[config.mk]
export PLATFORM = ihp-sg13g2
export DESIGN_NAME = rand_request_scheduler
export DESIGN_NICKNAME = d
export VERILOG_FILES = /design/src/rtl/rand_sched_pkg.sv /design/src/rtl/lfsr_core.sv /design/src/rtl/rand_request_scheduler.sv
export SDC_FILE = /design/constraint.sdc
export NUM_CORES = 1
export LEC_CHECK = 0
export ABC_AREA = 1
export BUFFER_PORTS_ARGS = -buffer_cell sg13g2_buf_2
export CAP_MARGIN = 15
export CORE_MARGIN = 22
export CORE_UTILIZATION = 52
export DETAILED_ROUTE_END_ITERATION = 7
export PLACE_DENSITY = 0.77
export SLEW_MARGIN = 30
export SYNTH_ARGS = -nofsm -noshare
export SYNTH_HDL_FRONTEND = slang
export SYNTH_HIERARCHICAL = 1
export SYNTH_SLANG_ARGS = --single-unit
[constraint.sdc]
create_clock -name clk -period 1.2 [get_ports clk]
set_clock_uncertainty 0.15 [all_clocks]
set_input_delay 0.12 -clock clk [delete_from_list [all_inputs] [get_ports clk]]
set_output_delay 0.12 -clock clk [all_outputs]
set_load 0.005 [all_outputs]
[src/rtl/rand_sched_pkg.sv]
// Shared types, constants and the range-to-mask helper for rand_request_scheduler.
package rand_sched_pkg;

  typedef enum logic [1:0] {IDLE, DRAW, DELIVER} state_t;

  localparam logic [15:0] LFSR_TAPS_16 = 16'hB400;
  localparam logic [15:0] DEFAULT_SEED = 16'hACE1;
  localparam int          MASK_W       = 32;

  // Smear the highest set bit downward: smallest 2^k-1 >= rng (0 -> 0).
  function automatic logic [MASK_W-1:0] range_mask(input logic [MASK_W-1:0] rng);
    logic [MASK_W-1:0] m;
    m = rng;
    for (int s = 1; s < MASK_W; s = s * 2) begin
      m = m | (m >> s);
    end
    return m;
  endfunction

endpackage

[src/rtl/lfsr_core.sv]
// Free-running right-shift Galois LFSR with an optional synchronous load (zero data loads SEED).
module lfsr_core
  import rand_sched_pkg::*;
#(
  parameter int               WIDTH = 16,
  parameter logic [WIDTH-1:0] TAPS  = WIDTH'(LFSR_TAPS_16),
  parameter logic [WIDTH-1:0] SEED  = WIDTH'(DEFAULT_SEED)
) (
  input  logic             clk,
  input  logic             resetN,
  input  logic             load,
  input  logic [WIDTH-1:0] load_data,
  output logic [WIDTH-1:0] state
);

  logic [WIDTH-1:0] state_next;

  always_comb begin
    state_next = state >> 1;
    if (state[0]) state_next = state_next ^ TAPS;
  end

  always_ff @(posedge clk or negedge resetN) begin
    if (!resetN)              state <= SEED;
    else if (load)            state <= (load_data == '0) ? SEED : load_data;
    else                      state <= state_next;
  end

endmodule

[src/rtl/rand_request_scheduler.sv]
// Round-robin sharing of one LFSR among NUM_REQ requesters, bounded rejection sampling into 0..range.
// Optional feature: define RAND_SCHED_RESEED_EN to add the reseed_valid/reseed_data load ports.
module rand_request_scheduler
  import rand_sched_pkg::*;
#(
  parameter int                   NUM_REQ   = 4,
  parameter int                   OUT_BITS  = 4,
  parameter int                   LFSR_BITS = 16,
  parameter logic [LFSR_BITS-1:0] SEED      = LFSR_BITS'(DEFAULT_SEED),
  parameter int                   MAX_RETRY = 4
) (
  input  logic                               clk,
  input  logic                               resetN,
  input  logic [NUM_REQ-1:0]                 req,
  input  logic [NUM_REQ-1:0][OUT_BITS-1:0]   range,
`ifdef RAND_SCHED_RESEED_EN
  input  logic                               reseed_valid,
  input  logic [LFSR_BITS-1:0]               reseed_data,
`endif
  output logic [NUM_REQ-1:0]                 grant,
  output logic [OUT_BITS-1:0]                rand_out,
  output logic                               rand_valid
);

  localparam int IDX_W   = $clog2(NUM_REQ);
  localparam int RETRY_W = (MAX_RETRY > 1) ? $clog2(MAX_RETRY) : 1;
  localparam logic [RETRY_W-1:0] LAST_TRY = RETRY_W'(MAX_RETRY - 1);

  state_t                state, state_next;
  logic [IDX_W-1:0]      winner, winner_next, rr_ptr, rr_next, pick, cand;
  logic [RETRY_W-1:0]    retry_cnt, retry_next;
  logic [NUM_REQ-1:0]    grant_next;
  logic                  valid_next;
  logic [OUT_BITS-1:0]   out_next;
  logic [OUT_BITS-1:0]   range_lat, result, result_next, mask, masked;
  logic [LFSR_BITS-1:0]  lfsr;
  logic                  lfsr_load;
  logic [LFSR_BITS-1:0]  lfsr_load_data;
  logic                  lfsr_unused;

`ifdef RAND_SCHED_RESEED_EN
  assign lfsr_load      = reseed_valid;
  assign lfsr_load_data = reseed_data;
`else
  assign lfsr_load      = 1'b0;
  assign lfsr_load_data = '0;
`endif

  lfsr_core #(
    .WIDTH (LFSR_BITS),
    .TAPS  (LFSR_BITS'(LFSR_TAPS_16)),
    .SEED  (SEED)
  ) u_lfsr (
    .clk       (clk),
    .resetN    (resetN),
    .load      (lfsr_load),
    .load_data (lfsr_load_data),
    .state     (lfsr)
  );

  // Only the low OUT_BITS feed draws; the rest of the register is the generator's internal state.
  assign lfsr_unused = ^lfsr;

  assign mask   = OUT_BITS'(range_mask(MASK_W'(range_lat)));
  assign masked = lfsr[OUT_BITS-1:0] & mask;

  // Lowest rotation offset wins, so iterate downward and let later hits override.
  always_comb begin
    pick = rr_ptr;
    cand = '0;
    for (int i = NUM_REQ; i >= 1; i--) begin
      cand = IDX_W'((int'(rr_ptr) + i) % NUM_REQ);
      if (req[cand]) pick = cand;
    end
  end

  always_comb begin
    state_next  = state;
    winner_next = winner;
    retry_next  = retry_cnt;
    rr_next     = rr_ptr;
    grant_next  = '0;
    valid_next  = 1'b0;
    out_next    = rand_out;
    result_next = result;
    case (state)
      IDLE: begin
        if (|req) begin
          winner_next = pick;
          retry_next  = '0;
          state_next  = DRAW;
        end
      end
      DRAW: begin
        if (!req[winner]) begin
          state_next = IDLE;
        end else if (masked <= range_lat) begin
          result_next = masked;
          state_next  = DELIVER;
        end else if (retry_cnt == LAST_TRY) begin
          // masked <= mask <= 2*range, so this wraps back into 0..range.
          result_next = masked - (range_lat + 1'b1);
          state_next  = DELIVER;
        end else begin
          retry_next = retry_cnt + 1'b1;
        end
      end
      DELIVER: begin
        grant_next = NUM_REQ'(1) << winner;
        valid_next = 1'b1;
        out_next   = result;
        rr_next    = winner;
        state_next = IDLE;
      end
      default: state_next = IDLE;
    endcase
  end

  always_ff @(posedge clk or negedge resetN) begin
    if (!resetN) begin
      state      <= IDLE;
      winner     <= '0;
      rr_ptr     <= IDX_W'(NUM_REQ - 1);
      retry_cnt  <= '0;
      grant      <= '0;
      rand_valid <= 1'b0;
      rand_out   <= '0;
    end else begin
      state      <= state_next;
      winner     <= winner_next;
      rr_ptr     <= rr_next;
      retry_cnt  <= retry_next;
      grant      <= grant_next;
      rand_valid <= valid_next;
      rand_out   <= out_next;
    end
  end

  always_ff @(posedge clk) begin
    if (state == IDLE && |req) range_lat <= range[pick];
    result <= result_next;
  end

endmodule

After elaboration in Yosys (flattened, before gate mapping) --
Index checks and enable logic that the tools add are counted.
Operators by class: shifts and indexed selects 1, bitwise operators 7, $lt $le $gt $ge 7, reductions and logical operators 9, multiplexer cells 31, add/subtract/negate cells 7, equal/unequal tests 8
Operator list (number):
- $mux 2 | 12
- $lt 2x3->1 const B | 6
- $mux 16 | 1
- $mux 4 | 4
- $or 4x1->4 const B | 3
- $bmux 1 s2 | 5
- $bmux 4 s2 | 1
- $ne 2x2->1 const B | 4
- $pmux 2 s2 | 2
- $add 2x1->2 const B | 3
- $mux 1 | 6
- $reduce_and 5->1 | 1
- $add 2x2->2 const B | 2
- $add 4x1->4 const B | 1
- $and 4x4->4 | 1
- $eq 2x2->1 const B | 2
- $le 4x4->1 | 1
- $ne 4x4->1 const B | 1
- $not 3->4 | 1
- $or 4x2->4 | 1
- $or 4x3->4 | 1
- $reduce_and 2->1 | 2
- $reduce_bool 2->1 | 2
- $reduce_or 4->1 | 1
- other kinds (6) | 6
Storage, ports and cells: bits of input ports 22, register bits after elaboration 41, logic and storage cells 80

Depth between registers and ports, before layout --
Gate-level depths: netlist of the first run.
depth in word-level cells 10, depth in mapped cells 14, mapped depth without buffers 13

Modules after synthesis --
The synthesis of the first run kept the hierarchy.
By module, submodules not included:
- rand_request_scheduler | area an instance 2797.7 sq um, cells each 209, instances 1
- lfsr_core | area an instance 1457.0 sq um, cells each 90, instances 1

Worst setup path before layout of the first run --
No wires, ideal clock.
kind reg2reg, start register range_lat[3], end register retry_cnt[1], path slack -79 ps, path buffers 1, cell stages (with the launch flop) 14, arrival 1011 ps, setup time 118 ps, path through dfrbpq_1 nor2_2 nand2_1 nand3b_1 nand2_1 nor2_1 nor2_2 nand3_1 buf_2 nor2_2 nand2_2 nand2_2 nand2_1 nand2_1
Between the ends: word-level cells in the longest chain between the ends 9
RTL lines:
- from (decl) | RTL line rand_request_scheduler.sv:35 | logic [OUT_BITS-1:0] range_lat, result, result_next, mask, masked;
- from (signal assigned) | RTL line rand_request_scheduler.sv:140 | if (state == IDLE && |req) range_lat <= range[pick];
- $or 4x3->4 | RTL line rand_sched_pkg.sv:15 | m = m | (m >> s);
- $or 4x2->4 | RTL line rand_sched_pkg.sv:15
- $or 4x1->4 (3 in series) | RTL line rand_sched_pkg.sv:15
- $and 4x4->4 | RTL line rand_request_scheduler.sv:65 | assign masked = lfsr[OUT_BITS-1:0] & mask;
- $le 4x4->1 * | RTL line rand_request_scheduler.sv:97 | end else if (masked <= range_lat) begin
- $ne 2x2->1 (no source line) *
- $reduce_and 5->1 (no source line) *
- to (signal assigned) | RTL line rand_request_scheduler.sv:132 | retry_cnt <= retry_next;
- to (decl) | RTL line rand_request_scheduler.sv:31 | logic [RETRY_W-1:0] retry_cnt, retry_next;
Mark *: on every way between the ends. The rest lies on a longest branch, timed or not. A chain may end at the register's enable or synchronous reset.

Final worst setup path of the first run --
start register rr_ptr[0], end register range_lat[3]
Between the ends: word-level cells in the longest chain between the ends 9
RTL lines:
- from (decl) | RTL line rand_request_scheduler.sv:30 | logic [IDX_W-1:0] winner, winner_next, rr_ptr, rr_next, pick, cand;
- from (signal assigned) | RTL line rand_request_scheduler.sv:123 | rr_ptr <= IDX_W'(NUM_REQ - 1);
- from (signal assigned) | RTL line rand_request_scheduler.sv:131 | rr_ptr <= rr_next;
- $add 2x1->2 | RTL line rand_request_scheduler.sv:72 | cand = IDX_W'((int'(rr_ptr) + i) % NUM_REQ);
- $bmux 1 s2 | RTL line rand_request_scheduler.sv:73 | if (req[cand]) pick = cand;
- $mux 1 (implied by the code) | RTL line rand_request_scheduler.sv:73
- $mux 2 (3 in series) | RTL line rand_request_scheduler.sv:73
- $mux 2 * | RTL line rand_request_scheduler.sv:73
- $bmux 4 s2 * | RTL line rand_request_scheduler.sv:140
- $mux 4 (implied by the code) * | RTL line rand_request_scheduler.sv:140
Mark *: on every way between the ends. The rest lies on a longest branch, timed or not. The select of a mux whose other input is x is not followed.

==> results of run 1 <==
registers in the layout (all words and copies together), names as in the netlist:
signal,count
result,4
state,2
grant,4
winner,2
rr_ptr,2
u_lfsr/state,16
rand_out,4
rand_valid,1
retry_cnt,2
range_lat,4
path summary, 6_finish.rpt:
kind                                  startpoint               end  slack, ps
worst max-delay path                   rr_ptr[0]      range_lat[3]       -200
max in group asynchronous                 resetN  u_lfsr/state[15]        310
worst min-delay path                   range[15]      range_lat[3]         20
worst max register to register         rr_ptr[0]      range_lat[3]       -200
min in group asynchronous                 resetN  u_lfsr/state[13]        350
worst min register to register  u_lfsr/state[10]   u_lfsr/state[9]        110
power groups by stage:
stage / Clock (uW) / Sequential [uW] / Combinational [uW]
5_1_grt: 662 / 2600 / 2510
3_3_place_gp: 0 / 2570 / 1820
4_1_cts: 611 / 2570 / 2090
6_report: 598 / 2570 / 2220
2_1_floorplan: 0 / 2530 / 1330
3_5_place_dp: 0 / 2580 / 1870
worst register-to-register path: stages (launching register included):
cell,delay (ps)
dfrbpq_2,260
buf_8,100
nand2_2,50
nand2_2,40
nand3_1,140
nand3_1,80
buf_4,110
nand2_2,70
buf_1,90
nand2b_1,40
nand3_1,80
a21oi_1,80
through the flow:
stage,TNS (ps),util
floorplan,-299,-
global placement,-1310,0.664
detailed placement,-1780,0.664
CTS,-1270,0.713
global route,-3400,0.722
finish,-1860,0.722
layout make-up:
cell class                 count  area [um^2]
fill                         391         2170
timing repair buffer         113          934
multi-input combinational    216         2020
inverter                      29          181
clock inverter                 7         38.1
tie                           43          312
sequential                    41         2020
clock buffer                   9          131
cell usage in the layout, fill, tap and decap left out, types with 2 or more instances in the layout:
master and n:
buf_1 73, nand2_1 60, dfrbpq_1 37, buf_2 36
tielo 35, inv_1 31, nor2_1 25, nand3_1 24
nand2_2 21, nor2_2 19, nand2b_1 14, o21ai_1 12
buf_4 10, a21oi_1 8, tiehi 8, mux2_1 7
nor3_1 5, dfrbpq_2 4, nor4_1 3, nor2b_1 3
nand3b_1 3, inv_2 3, xnor2_1 3, a22oi_1 2
a21oi_2 2, buf_8 2, nand2b_2 2
per-layer routing:
metal   share of wire  global-route usage  vias up
Metal5         0.0046                   0        -
Metal4          0.053                   0        2
Metal3           0.34              0.0778       54
Metal2           0.60               0.173      829
Metal1              -                   -     1242
timing repair:
| item | in CTS | in global routing |
|---|---|---|
| hold buffers | 1 | 0 |
| setup buffers | 20 | 7 |
| setup endpoints to repair | 14 | 14 |
| pin swaps | 13 | 10 |
| gates resized for setup | 14 | 6 |
| hold endpoints to repair | 3 | 0 |
==> impl_metrics.toml, run 1 <==
[status]
status = "finished with violations"
violations = "negative setup slack"

[timing]
max_slew_margin = 0.913
setup_violations = 14
drv_fanout = 0
period_needed_ps = 1400
drv_slew = 0
fin_ws_ps = -197
max_clock_freq_ghz = 0.716
finalHoldViolations = 0
period_share = 1.16
worst_slew_pin_slew_ps = 218
rsz0062_at_grt = "yes"
hold_ws_ps = 17.1

[clock_network]
cts_root_buffer = "buf_4"
clk_latency_ps = 220
cts_tree = "done"
numCtsBuffers = 9
cts_max_level = 3
clock-sinks = 41
cts_max_path_buffers = 2
clkTransAtPathRegs_ps = 40

[place]
dp_hpwl_um = 5590
portBuffers = 30
dp_slack_ps = -240
placed_cell_area_um2 = 5180
place.gp.congestion = 0.459
dp.cells = 415

[job]
drv_cap = 0

[die]
n_tap_cell = 0
start_util = 0.541
die_h_um = 134
rows = 23
die_area_um2 = 18000
die_x_um = 134
core_um2 = 7800
ioPinCount = 31

[setup_path]
path_depth = 11
critPathBufInv = 3
start_kind = "flip-flop"
crit_slowest_cell = "dfrbpq_2"
cp_max_fo = 8
path_class = "reg -> reg"
reg2regPathDepth = 11
worstPathRequired_ps = 1150
crit_path_max_incr_delay_ps = 260
worst_path_dominant_cell_family = "simple AND/OR/NAND/NOR gates"
worst_ep_arrival_time_ps = 1340
worstPathCellList = "buf_8, nand2_2, nand2_2, nand3_1, nand3_1, buf_4, nand2_2, buf_1, nand2b_1, nand3_1, a21oi_1"
end_kind = "flip-flop"

[synthesis]
synth_area_um2 = 4220
synth_cells = 293
yosysWarnings = 4
avgSynthCellArea_um2 = 14.4

[global_route]
antenna_found_initial = 0
track_usage = 0.0595
grt_overflow_total = 0
first_global_vias = 2057
grt_pass1_wl_um = 12100
grt_max_degree = 18

[min_path]
hold_path_depth = 4
min_path_type = "in -> reg"

[route]
ant_nets = 0
wl_metal4_um = 391
drc = 0
drt_wl_total_um = 7380
wl_metal3_um = 2520
routedWlPerCell_um = 16.1
drt_pass1_iterations = 4
drt-initial-drc-count = 101
avgViaCountPerCell = 4.64
num_vias = 2127
wl_metal2_um = 4440

[pwr]
peakVddDrop_v = 0.00540
swShare = 0.308
seqPwrFrac = 0.477
p_switching_uw = 1660
internal_power_uw = 3730
clkPwrFrac = 0.111
power_density_nw_per_um2 = 956
total_power_uw = 5380
p_comb_frac = 0.412
p_leak_uw = 0.167

[cells_and_area]
antenna_cells = 0
final_nets = 475
design_area_um2 = 5630
area_delta_synth_final_pct = 33.4
drive_above_1_share = 0.227
fin_cells = 458
(Power assumes the default switching activity.)
==> inputs of run 2 (changes only) <==
--- a/config.mk
+++ b/config.mk
@@ -9,9 +9,9 @@
 export BUFFER_PORTS_ARGS = -buffer_cell sg13g2_buf_2
 export CAP_MARGIN = 15
 export CORE_MARGIN = 22
-export CORE_UTILIZATION = 52
+export CORE_UTILIZATION = 40
 export DETAILED_ROUTE_END_ITERATION = 7
-export PLACE_DENSITY = 0.77
+export PLACE_DENSITY = 0.59
 export SLEW_MARGIN = 30
 export SYNTH_ARGS = -nofsm -noshare
 export SYNTH_HDL_FRONTEND = slang
==> run 2 against run 1 <==
  * The flow still finishes with violations (negative setup slack)
  * Largest power group unchanged
  * Sequential share of layout area shrank 0.32 points
  * Final area grew 0.90%
  * Wire length grew 1.4%
  * Cell count grew 0.44%
  * Maximum frequency grew 1.0%
  * Largest cell class unchanged
==> impl_metrics.toml, run 2 (same netlist as run 1, synthesis figures left out) <==
[global_route]
first_global_vias = 2159
gr-usage-metal3 = 0.0708
grt_pass1_wl_um = 12300
antenna_found_initial = 0
grt_overflow_total = 0
grt_max_degree = 18
use_metal2 = 0.139
use_metal4 = 0.00152
track_usage = 0.0507
busiest_layer = "Metal2"

[clock_network]
cts_root_buffer = "buf_4"
clock-sinks = 41
cts_tree = "done"
clk_latency_ps = 230
numCtsBuffers = 9
clkTransAtPathRegs_ps = 50
cts_max_level = 3
cts_max_path_buffers = 2

[die]
die_area_um2 = 21500
core_um2 = 10400
n_tap_cell = 0
die_x_um = 147
start_util = 0.405
ioPinCount = 31
die_h_um = 147
rows = 27

[route]
ant_nets = 0
drt_pass1_iterations = 4
num_vias = 2076
drt-initial-drc-count = 72
routedWlPerCell_um = 16.3
avgViaCountPerCell = 4.51
drt_wl_total_um = 7490
drc = 0

[cells_and_area]
final_common_cell = "buf_1"
antenna_cells = 0
design_area_um2 = 5680
regMostFlops = "u_lfsr/state"
drive_above_1_share = 0.233
largest_reg_flops = 16
final_nets = 477
area_delta_synth_final_pct = 34.6
final_cell_mix = "buf_1 (72), nand2_1 (59), dfrbpq_1 (37)"

[timing]
setup_violations = 15
worst_slew_pin_slew_ps = 238
rsz0062_at_grt = "yes"
fin_ws_ps = -183
drv_fanout = 0
period_share = 1.15
period_needed_ps = 1380
finalHoldViolations = 0
hold_ws_ps = 18.8
max_slew_margin = 0.905
max_clock_freq_ghz = 0.723
drv_slew = 0

[status]
violations = "negative setup slack"
status = "finished with violations"

[setup_path]
path_class = "reg -> reg"
end_kind = "flip-flop"
worst_ep_arrival_time_ps = 1350
cp_max_fo = 5
start_kind = "flip-flop"
worstPathRequired_ps = 1160
r2r_setup_slack_ps = -180

[place]
placed_cell_area_um2 = 5160
portBuffers = 30
dp_slack_ps = -234
dp_hpwl_um = 5610
place.gp.congestion = 0.484

[pwr]
peakVddDrop_v = 0.0219
power_density_nw_per_um2 = 964
p_leak_uw = 0.323
total_power_uw = 5480

[min_path]
min_path_type = "in -> reg"

[job]
drv_cap = 0
## run 2: power breakdown
group | total [uW] | switching [uW] | internal [uW]
logic | 2300 | 1180 | 1120
registers | 2560 | 175 | 2390
clock network | 624 | 331 | 293
## run 2: layout make-up
type	instances	area, um^2
inverters	29	181
fillers	617	4750
repair buffers	115	982
multi-input cells	216	2020
flip-flops and latches	41	2020
clock buffers	9	131
tie cells	43	312
clock inverters	7	38.1
## run 2: path summary, 6_finish.rpt
check / start / cells past startpoint / end
setup reg to reg: range_lat[2] / 13 / retry_cnt[1]
hold / removal: range[11] / 4 / range_lat[3]
hold reg to reg: u_lfsr/state[15] / 1 / u_lfsr/state[14]
setup / recovery: range_lat[2] / 13 / retry_cnt[1]
max in group asynchronous: resetN / 3 / rr_ptr[0]
min in group asynchronous: resetN / 2 / rand_out[0]
## run 2: worst max-delay path, stage by stage (launching register included)
cell,delay (ps)
dfrbpq_2,220
nor2_2,60
nor3_2,100
nor2_2,70
nand2b_1,50
nor2_2,40
nor2_2,50
nand3_1,100
buf_4,110
nor2_2,90
nand2_2,80
nand2_2,60
nand2_2,50
nand2_1,30
## run 2: metal layers
metal / part of all wire / wire [um]
Metal4: 0.018 / 136
Metal5: 0.00067 / 5
Metal3: 0.36 / 2710
Metal2: 0.62 / 4630
## run 2: repair_timing
item,in CTS,in global routing
gates resized for setup,17,7
hold buffers,2,0
pin swaps,17,16
endpoints found under the setup margin,14,15
setup buffers,25,6
endpoints found under the hold margin,5,0
## run 2: per-stage QoR
| step | instances | utilization | setup TNS [ps] |
|---|---|---|---|
| finish | 460 | 0.545 | -2140 |
| global placement | 414 | 0.494 | -1560 |
| global route | 460 | 0.545 | -3740 |
| detailed placement | 414 | 0.494 | -2220 |
| floorplan | 334 | - | -299 |
| CTS | 457 | 0.539 | -1690 |
==> inputs of run 3 (changes only) <==
--- a/config.mk
+++ b/config.mk
@@ -5,7 +5,6 @@
 export SDC_FILE = /design/constraint.sdc
 export NUM_CORES = 1
 export LEC_CHECK = 0
-export ABC_AREA = 1
 export BUFFER_PORTS_ARGS = -buffer_cell sg13g2_buf_2
 export CAP_MARGIN = 15
 export CORE_MARGIN = 22
==> run 3 against run 2 <==
  * The flow still finishes with violations (negative setup slack)
  * Final area decreased by 14%
  * Global-route usage shrank 0.55 points
  * Sequential share of layout area rose by 5.9 points
  * Synthesized cell count is 30% lower
  * Sequential power decreased by 2%
  * Clock power decreased by 3.8%
  * Register-to-register slack improved by 80 ps
  * Synthesized area decreased by 9.8%
  * Via count shrank 23%
  * Count of clock-buffer cells in the layout did not move
  * Critical path depth is 6 lower
  * Flip-flop and latch count unchanged
==> impl_metrics.toml, run 3 <==
[synthesis]
yosysWarnings = 4
synth_cells = 205
synth_area_um2 = 3810
avgSynthCellArea_um2 = 18.6

[clock_network]
clk_latency_ps = 230
clkTransAtPathRegs_ps = 40
cts_max_path_buffers = 2
cts_root_buffer = "buf_4"
cts_max_level = 3
numCtsBuffers = 9
clock-sinks = 41
cts_tree = "done"

[cells_and_area]
final_cell_mix = "dfrbpq_1 (38), buf_1 (36), buf_2 (33), tielo (33), o21ai_1 (29)"
largest_reg_flops = 16
drive_above_1_share = 0.193
final_common_cell = "dfrbpq_1"
antenna_cells = 0
regMostFlops = "u_lfsr/state"
fin_cells = 326
design_area_um2 = 4870
area_delta_synth_final_pct = 27.8
final_nets = 343
fin_util = 0.529

[die]
die_h_um = 142
die_area_um2 = 20100
start_util = 0.414
core_um2 = 9210
rows = 25
n_tap_cell = 0
ioPinCount = 31
die_x_um = 142

[setup_path]
worstPathRequired_ps = 1150
end_kind = "flip-flop"
cp_max_fo = 4
crit_path_start = "range_lat[0]"
start_kind = "flip-flop"
path_class = "reg -> reg"
r2r_setup_slack_ps = -110
worst_ep_arrival_time_ps = 1250
timing.rr.start = "range_lat[0]"

[route]
avgViaCountPerCell = 4.92
drt-initial-drc-count = 53
routedWlPerCell_um = 19.0
drt_wl_total_um = 6190
num_vias = 1605
drt_pass1_iterations = 4
ant_nets = 0
drc = 0

[global_route]
antenna_found_initial = 0
grt_pass1_wl_um = 9920
first_global_vias = 1625
grt_max_degree = 26
track_usage = 0.0452
grt_overflow_total = 0

[place]
placed_cell_area_um2 = 4630
dp_slack_ps = -126
dp.cells = 304
dp_hpwl_um = 4720
portBuffers = 30
place.gp.congestion = 0.512

[timing]
period_share = 1.09
setup_violations = 9
max_clock_freq_ghz = 0.765
drv_fanout = 0
rsz0062_at_grt = "yes"
worst_slew_pin_slew_ps = 253
fin_ws_ps = -107
max_slew_margin = 0.899
hold_ws_ps = 111
period_needed_ps = 1310
finalHoldViolations = 0
drv_slew = 0

[pwr]
p_leak_uw = 0.294
power_density_nw_per_um2 = 949
peakVddDrop_v = 0.00857

[min_path]
min_path_type = "in -> reg"
min_from = "range[10]"

[job]
drv_cap = 0

[status]
violations = "negative setup slack"
status = "finished with violations"
==> run 3: metal layers <==
metal / wire, um / vias up / global-route usage
Metal4: 76 / 0 / 0.00118
Metal3: 2660 / 14 / 0.0688
Metal5: 0 / - / 0
Metal1: - / 931 / -
Metal2: 3450 / 660 / 0.117
==> run 3: where the power goes <==
part	switching [uW]	internal (uW)	total [uW]
Sequential	133	2370	2500
Clock	308	293	600
Combinational	660	860	1520
==> run 3: repair_timing <==
action,CTS,global route
resized for setup,3,4
setup buffers,5,0
endpoints found under the hold margin,3,0
endpoints found under the setup margin,12,12
pin swaps,4,7
hold buffers,1,0
gates cloned,0,0
==> run 3: path summary, 6_finish.rpt <==
kind / endpoint / depth (start not counted)
setup / recovery: result[1] / 7
hold / removal: range_lat[2] / 4
setup reg to reg: result[1] / 7
hold reg to reg: rand_out[0] / 2
max in group asynchronous: u_lfsr/state[1] / 3
min in group asynchronous: winner[0] / 2
==> run 3: area by class of cell <==
type	count	area, um^2
Multi-Input combinational cell	140	1660
Clock buffer	9	131
Clock inverter	7	38.1
Timing Repair Buffer	73	648
Sequential cell	41	2010
Fill cell	535	4340
Tie cell	41	298
Inverter	15	85.3
==> run 3: metrics by stage <==
step	setup TNS (ps)	total power [uW]
global route	-1520	4890
global placement	-566	3970
finish	-690	4620
floorplan	-950	3450
CTS	-637	4650
detailed placement	-872	3990
==> run 3: critical path, cell delays in order, from the launching register on <==
cell,delay (ps)
dfrbpq_2,180
nand2b_2,100
a221oi_1,140
buf_2,120
o21ai_1,110
nor2_2,120
mux2_1,180
a22oi_1,70
